## src/rtl/mem_access_ctrl.sv

```systemverilog
// MEM-stage request/acknowledge controller toward a variable-latency data memory.
// Optional `MEM_STALL_CNT_EN` adds a free-running stalled-cycle counter output.
module mem_access_ctrl #(
    parameter int unsigned TIMEOUT = 16,
    parameter int unsigned ADDR_W  = 32,
    parameter int unsigned DATA_W  = 32
) (
    input  logic              clk_i,
    input  logic              rst_i,
    input  logic              MemRead_i,
    input  logic              MemWrite_i,
    input  logic [ADDR_W-1:0] ALU_data_i,
    input  logic [DATA_W-1:0] writeData_i,
    output logic              stall_o,
    output logic [DATA_W-1:0] data_o,
    output logic              err_o,
    output logic              mem_req_o,
    output logic              mem_we_o,
    output logic [ADDR_W-1:0] mem_addr_o,
    output logic [DATA_W-1:0] mem_wdata_o,
    input  logic              mem_ack_i,
    input  logic [DATA_W-1:0] mem_rdata_i
`ifdef MEM_STALL_CNT_EN
    ,
    output logic [31:0]       stall_cycles_o
`endif
);

    localparam int unsigned    CntW       = (TIMEOUT > 0) ? $clog2(TIMEOUT + 1) : 1;
    localparam logic [CntW-1:0] TimeoutCnt = CntW'(TIMEOUT);
    localparam bit             HasTimeout = (TIMEOUT != 0);

    typedef enum logic {StIdle, StWait} state_e;

    state_e            state_q;
    logic [CntW-1:0]   cnt_q;
    logic [DATA_W-1:0] rdata_q;

    logic access, is_read, done, abort;

    assign access      = MemRead_i | MemWrite_i;
    assign is_read     = MemRead_i & ~MemWrite_i;
    assign mem_we_o    = MemWrite_i;
    assign mem_addr_o  = ALU_data_i;
    assign mem_wdata_o = writeData_i;

    // Handshake decode; stall_o stays combinational so EX/MEM moves on the completing edge.
    always_comb begin
        mem_req_o = 1'b0;
        stall_o   = 1'b0;
        err_o     = 1'b0;
        done      = 1'b0;
        abort     = 1'b0;
        unique case (state_q)
            StIdle: begin
                mem_req_o = access;
                stall_o   = access & ~mem_ack_i;
                done      = access & mem_ack_i;
            end
            StWait: begin
                if (mem_ack_i) begin
                    mem_req_o = 1'b1;
                    done      = 1'b1;
                end else if (HasTimeout && (cnt_q == TimeoutCnt)) begin
                    abort = 1'b1;
                    err_o = 1'b1;
                end else begin
                    mem_req_o = 1'b1;
                    stall_o   = 1'b1;
                end
            end
            default: ;
        endcase
    end

    always_comb begin
        data_o = rdata_q;
        if (done && is_read) begin
            data_o = mem_rdata_i;
        end else if (abort && is_read) begin
            data_o = '0;
        end
    end

    always_ff @(posedge clk_i or negedge rst_i) begin
        if (!rst_i) begin
            state_q <= StIdle;
            cnt_q   <= '0;
            rdata_q <= '0;
        end else begin
            if (state_q == StIdle) begin
                if (access && !mem_ack_i) begin
                    state_q <= StWait;
                    cnt_q   <= CntW'(1);
                end
            end else if (done || abort) begin
                state_q <= StIdle;
            end else begin
                cnt_q <= cnt_q + 1'b1;
            end

            if (done && is_read) begin
                rdata_q <= mem_rdata_i;
            end else if (abort && is_read) begin
                rdata_q <= '0;
            end
        end
    end

`ifdef MEM_STALL_CNT_EN
    always_ff @(posedge clk_i or negedge rst_i) begin
        if (!rst_i) begin
            stall_cycles_o <= '0;
        end else if (stall_o) begin
            stall_cycles_o <= stall_cycles_o + 32'd1;
        end
    end
`endif

endmodule

```

## config.mk

```make
export PLATFORM = asap7
export DESIGN_NAME = mem_access_ctrl
export DESIGN_NICKNAME = d
export VERILOG_FILES = /design/src/rtl/mem_access_ctrl.sv
export SDC_FILE = /design/constraint.sdc
export NUM_CORES = 1
export LEC_CHECK = 0
export BUFFER_PORTS_ARGS = -buffer_cell BUFx2_ASAP7_75t_R
export CORE_MARGIN = 1.5
export CORE_UTILIZATION = 39
export CORNER = TC
export CTS_CLUSTER_DIAMETER = 50
export CTS_CLUSTER_SIZE = 40
export DETAILED_ROUTE_END_ITERATION = 16
export GPL_TIMING_DRIVEN = 0
export PLACE_DENSITY_LB_ADDON = 0.1
export SLEW_MARGIN = 20
export SYNTH_ARGS = -nofsm -noshare
export SYNTH_HDL_FRONTEND = slang
export SYNTH_SLANG_ARGS = --single-unit
```

## constraint.sdc

```tcl
# times in ps, capacitances in fF
create_clock -name clk_i -period 210 [get_ports clk_i]
set_clock_uncertainty 15 [all_clocks]
set_input_delay 10.5 -clock clk_i [delete_from_list [all_inputs] [get_ports clk_i]]
set_output_delay 10.5 -clock clk_i [all_outputs]
set_load 1 [all_outputs]
```

==> impl_metrics.ini, run 1 <==
[floorplanning]
core_area_um2 = 87.2
num_rows = 34
io_pins = 201
start_util_pct = 40.8
die_area_um2 = 158
die-width_um = 12.6
die_h_um = 12.6

[route]
m3RoutedLength_um = 492
drt_pass1_iterations = 2
wirelength_um = 1060
avgRoutedWirePerCell_um = 1.72
highest_layer = M5
routed-via-count = 3444
drt-initial-drc-count = 87
viasPerCell = 5.58
drc = 0
ant_nets = 0
wl_m2_um = 343
m4_length_um = 115

[synthesis]
synth_xor_area_share_pct = 0
synth.yosys.seq_area_share_pct = 40.5
yosys_warnings = 1
synth_comb_area_leader = compound AO/OA/AOI/OAI gates
netlist.area_leader.share_pct = 40.5
synth_fa_ha_area_share_pct = 0
synthSimpleGateAreaFrac_pct = 12.9
synthTopCellsByArea = DFFASRHQNx1, BUFx2, AO22x1, AO21x2, NOR2x1
yosysTopAreaCell = DFFASRHQNx1
syn_area_um2 = 35.6
ys_seq_elements = 38
synth-compound-area-share_pct = 24.6
avgSynthCellArea_um2 = 0.126
synthDistinctLibCells = 24
syn-instance-count = 283

[job]
maxCapViolCount = 0

[final_layout]
multi_input_area_um2 = 13.3
regArea_um2 = 14.4
diodes = 0
layout-drive-gt1-share_pct = 64.3
syn_to_final_growth_pct = 59.5
fill_cells = 518
fin_nets = 649

[worst_setup_path]
critPathCaptureType = primary output
cp_max_fo = 10
cp-start-kind = register
reg2regPathDepth = 5
path_class = register to primary output
arrival_ps = 278
crit_required_ps = 185

[pwr]
power_frac_clock_pct = 16.5
ir_drop_mv = 3.01
seqPwrFrac_pct = 39.2
p_switching_w = 0.000223
comb_power_share_pct = 44.3
powerDensity_nw_per_um2 = 11700
netSwitchingFraction_pct = 33.5
power.leakage_nw = 43.5
internal_power_w = 0.000442

[sta]
finalSetupTns_ps = -3527
layout_setup_ws_ps = -93.5
rsz0062_at_grt = yes
period_needed_ps = 304
max_freq_ghz = 3.29
setup_viol_count_final = 70
period_share_pct = 145
final_max_slew_viol_count = 0
finalHoldViolations = 0
tightest_slew_ps = 194
slew_headroom_pct = 39.3

[clock_tree]
cts_tree = done
cts_buffer_depth = 2
worstSkewPairLatency_ps = 54
htree_levels = 2
numClockSinks = 38
clkTransAtPathRegs_ps = 38
cts_buffers = 5
cts_root_buf = BUFx2

[global_routing]
grt_pass1_vias = 3450
grt_start_max_net_pins = 39
grt_pass1_wl_um = 1660
grt_remaining_overflow = 0
grt_use_total_pct = 7.92

[placement]
io_buffers = 136
place.gp.congestion = 0.517
detailedPlace.worstSlack_ps = -56.7
hpwl_um = 838

[min_path]
holdCritPathClass = primary input to asynchronous set/reset pin

[run_status]
violations = setup timing
status = finished, violations left
power by group through the flow:
stage	Clock (W)	Sequential (W)	Combinational [W]
after floorplan	0	0.000267	0.000162
after global placement	0	0.000269	0.000245
after detailed placement	0	0.000270	0.000248
after CTS	0.000114	0.000260	0.000295
after global routing	0.000120	0.000263	0.000311
final	0.000110	0.000261	0.000294
repair_timing:
action,4_1_cts,5_1_grt
setup endpoints to repair,73,70
endpoints found under the hold margin,73,1
setup buffers,9,6
gates cloned,0,0
hold buffers,71,1
pin swaps,6,10
resized for setup,37,3
kinds of logic after synthesis:
group | Yosys count
simple gates | 50
other cells | 1
compound gates | 76
buf+inv | 118
flops | 38
synthesized netlist by cell type (all sizes together):
| cell type | instances |
|---|---|
| BUF | 79 |
| INV | 39 |
| DFFASRHQN | 38 |
| AO21 | 36 |
| NOR2 | 35 |
| AO22 | 32 |
| NAND2 | 4 |
| OR3 | 4 |
| AND2 | 3 |
| OA21 | 3 |
| AOI21 | 2 |
| AND3 | 1 |
| AND4 | 1 |
| AOI22 | 1 |
| OAI21 | 1 |
| OAI22 | 1 |
| OR4 | 1 |
| OR5 | 1 |
| TIEHI | 1 |
critical path, cell delays in order (launching register included):
cell and delay [ps]:
DFFASRHQNx1 78, INVx4 12, AND4x2 40, NAND2x2 18, BUFx6f 26, AO21x2 27, BUFx3 19
metal layers:
metal / global-route usage [%] / vias up
M7: 0 / -
M6: 0 / 0
M3: 15.6 / 278
M4: 3.44 / 130
M1: - / 1343
M2: 14.9 / 1693
M5: 5.04 / 0
stage by stage:
step / utilization, % / power, W / instances / hold slack [ps] / instance area, um^2
6_report: 65.1 / 0.000665 / 617 / 3.54 / 56.8
5_1_grt: 65.1 / 0.000694 / 617 / 0.0155 / 56.8
4_1_cts: 64.6 / 0.000668 / 612 / 0.213 / 56.3
3_5_place_dp: 56.3 / 0.000518 / 524 / 33.4 / 49.1
3_3_place_gp: 56.3 / 0.000514 / 524 / 32.5 / 49.1
2_1_floorplan: - / 0.000428 / 320 / -25.7 / 37.2
layout make-up:
cell class,instances,share of cell area (%)
repair buffers,221,29.8
well taps,68,3.49
multi-input cells,126,23.5
inverters,39,3.13
tie cells,38,2.93
plain buffers,79,10.7
flip-flops and latches,38,25.4
clock inverters,3,0.437
clock buffers,5,0.642
sequential cells by signal, summed over array words and instances, names as in the netlist:
signal,cells
cnt_q,5
rdata_q,32
state_q,1
cells in the final DEF (no fill, tap or decap):
master	n
NAND2x2	2
INVx3	2
OR3x1	4
OA21x2	3
AO21x2	32
BUFx2	252
BUFx3	47
NOR2x1	35
INVx4	1
OAI22x1	1
DFFASRHQNx1	38
AND2x2	3
OAI21x1	1
AOI21x1	2
NAND2x1	2
INVx5	1
OR4x1	1
AOI22x1	1
OR5x2	1
INVx1	36
INVx2	2
AND4x2	1
BUFx6f	6
TIEHIx1	38
AO22x1	32
AND3x1	1
AO21x1	4
worst paths after layout:
kind / end / slack (ps) / start
worst max register to register: cnt_q[2] / -44 / state_q
worst min-delay path: rdata_q[27] / 4 / rst_i
max in group asynchronous: rdata_q[30] / 121 / rst_i
worst max-delay path: data_o[21] / -94 / state_q
min in group clk_i: rdata_q[31] / 4 / mem_ack_i
worst min register to register: rdata_q[29] / 62 / rdata_q[29]
Note: power is estimated with default switching activity, not from simulation.
==> run 2, diff against run 1 <==
PLACE_DENSITY = 0.79   (was not set)
PLACE_DENSITY_LB_ADDON = not set   (was 0.1)
==> impl_metrics.ini, run 2 (same netlist as run 1, synthesis figures left out) <==
[route]
ant_nets = 0
drt-initial-drc-count = 30
wirelength_um = 1110
drt_pass1_iterations = 2
drc = 0
avgRoutedWirePerCell_um = 1.81
routed-via-count = 3510
viasPerCell = 5.72

[sta]
whs_ps = -3.27
finalHoldViolations = 5
finalSetupTns_ps = -3829
final_max_slew_viol_count = 0
rsz0062_at_grt = yes
tightest_slew_ps = 174
slew_headroom_pct = 45.6
period_share_pct = 146
layout_setup_ws_ps = -96.3
setup_viol_count_final = 72
max_freq_ghz = 3.26
period_needed_ps = 306

[pwr]
comb_power_share_pct = 42.6
seqPwrFrac_pct = 37.4
power_frac_clock_pct = 19.9
p_switching_w = 0.000218
internal_power_w = 0.000478
ir_drop_mv = 3.80
netSwitchingFraction_pct = 31.3
powerDensity_nw_per_um2 = 12300
power.leakage_nw = 43.6

[clock_tree]
worstSkewPairLatency_ps = 53
numClockSinks = 38
cts_buffer_depth = 2
clkTransAtPathRegs_ps = 36
cts_buffers = 5
cts_root_buf = BUFx2
cts_tree = done
htree_levels = 2

[placement]
io_buffers = 136
hpwl_um = 857
place.gp.congestion = 0.524
detailedPlace.worstSlack_ps = -56.1
place_area_um2 = 49.1

[final_layout]
layout-drive-gt1-share_pct = 63.9
regArea_um2 = 14.4
diodes = 0
top_regs = rdata_q x32, cnt_q x5, state_q x1
syn_to_final_growth_pct = 59.5
fin_nets = 646
largest_reg_flops = 32
final_common_cell = BUFx2
finish.instance_area_um2 = 56.8
multi_input_area_um2 = 13.3
fill_cells = 476
top_register = rdata_q
mostFrequentLayoutCells = BUFx2, BUFx3, DFFASRHQNx1, TIEHIx1, INVx1

[floorplanning]
die_area_um2 = 158
io_pins = 201
core_area_um2 = 87.2
die-width_um = 12.6
start_util_pct = 40.8
num_rows = 34
die_h_um = 12.6

[global_routing]
grt_pass1_vias = 3475
grt_remaining_overflow = 0
grt_start_max_net_pins = 39
use_m4_pct = 4.32
grt_use_total_pct = 8.31
grtUsagem2_pct = 17.0
grt_busiest_layer = M2
m3_usage_pct = 15.6
grt_pass1_wl_um = 1770

[worst_setup_path]
path_class = register to primary output
arrival_ps = 281
cp-start-kind = register
crit_required_ps = 185
critPathCaptureType = primary output
cp_max_fo = 10

[job]
maxCapViolCount = 0

[run_status]
status = finished, violations left
violations = hold timing, setup timing

[min_path]
holdCritPathClass = primary input to asynchronous set/reset pin
run 2: final timing paths:
kind,startpoint,to,slack (ps),cells past startpoint
setup / recovery,state_q,data_o[15],-96,6
hold / removal,rst_i,rdata_q[5],-3,3
setup reg to reg,state_q,cnt_q[2],-61,6
hold reg to reg,cnt_q[4],cnt_q[4],62,2
max in group asynchronous,rst_i,rdata_q[14],141,3
min in group clk_i,mem_ack_i,rdata_q[31],3,4
run 2: worst max-delay path, cell delays in order, from the launching register on:
cell and delay [ps]:
DFFASRHQNx1 80, INVx4 13, AND4x2 41, NAND2x2 18, BUFx6f 25, AO21x2 28
BUFx3 19
run 2: what timing repair did:
action | in CTS | in global routing
hold buffers | 69 | 0
gates resized for setup | 37 | 3
setup endpoints to repair | 73 | 72
setup buffers | 9 | 7
hold endpoints to repair | 72 | 0
pin swaps | 7 | 4
run 2: cell type report:
class,instances,share of cell area (%)
Tap cell,68,3.49
Timing Repair Buffer,218,29.4
Tie cell,38,2.93
Clock inverter,1,0.128
Multi-Input combinational cell,126,23.5
Buffer,79,10.7
Clock buffer,7,1.36
Sequential cell,38,25.4
Inverter,39,3.11
run 2: metrics by stage:
stage / hold slack, ps / total power [W] / utilization (%) / std cells
after floorplan: -25.7 / 0.000428 / - / 320
after global placement: 32.4 / 0.000513 / 56.3 / 524
after detailed placement: 33.2 / 0.000518 / 56.3 / 524
after CTS: 0.408 / 0.000697 / 64.7 / 610
after global routing: 0.714 / 0.000724 / 65.1 / 614
final: -3.27 / 0.000696 / 65.1 / 614
run 2: per-layer routing:
layer	vias up	wire length (um)
M5	0	98
M1	1337	-
M4	99	146
M3	292	477
M6	0	0
M2	1782	386
M7	-	0
run 2: power by group through the flow:
| stage | combinational [W] | sequential, W | clock [W] |
|---|---|---|---|
| after global routing | 0.000314 | 0.000263 | 0.000147 |
| after detailed placement | 0.000248 | 0.000270 | 0 |
| after CTS | 0.000294 | 0.000261 | 0.000142 |
| after floorplan | 0.000162 | 0.000267 | 0 |
| final | 0.000297 | 0.000261 | 0.000139 |
| after global placement | 0.000245 | 0.000268 | 0 |
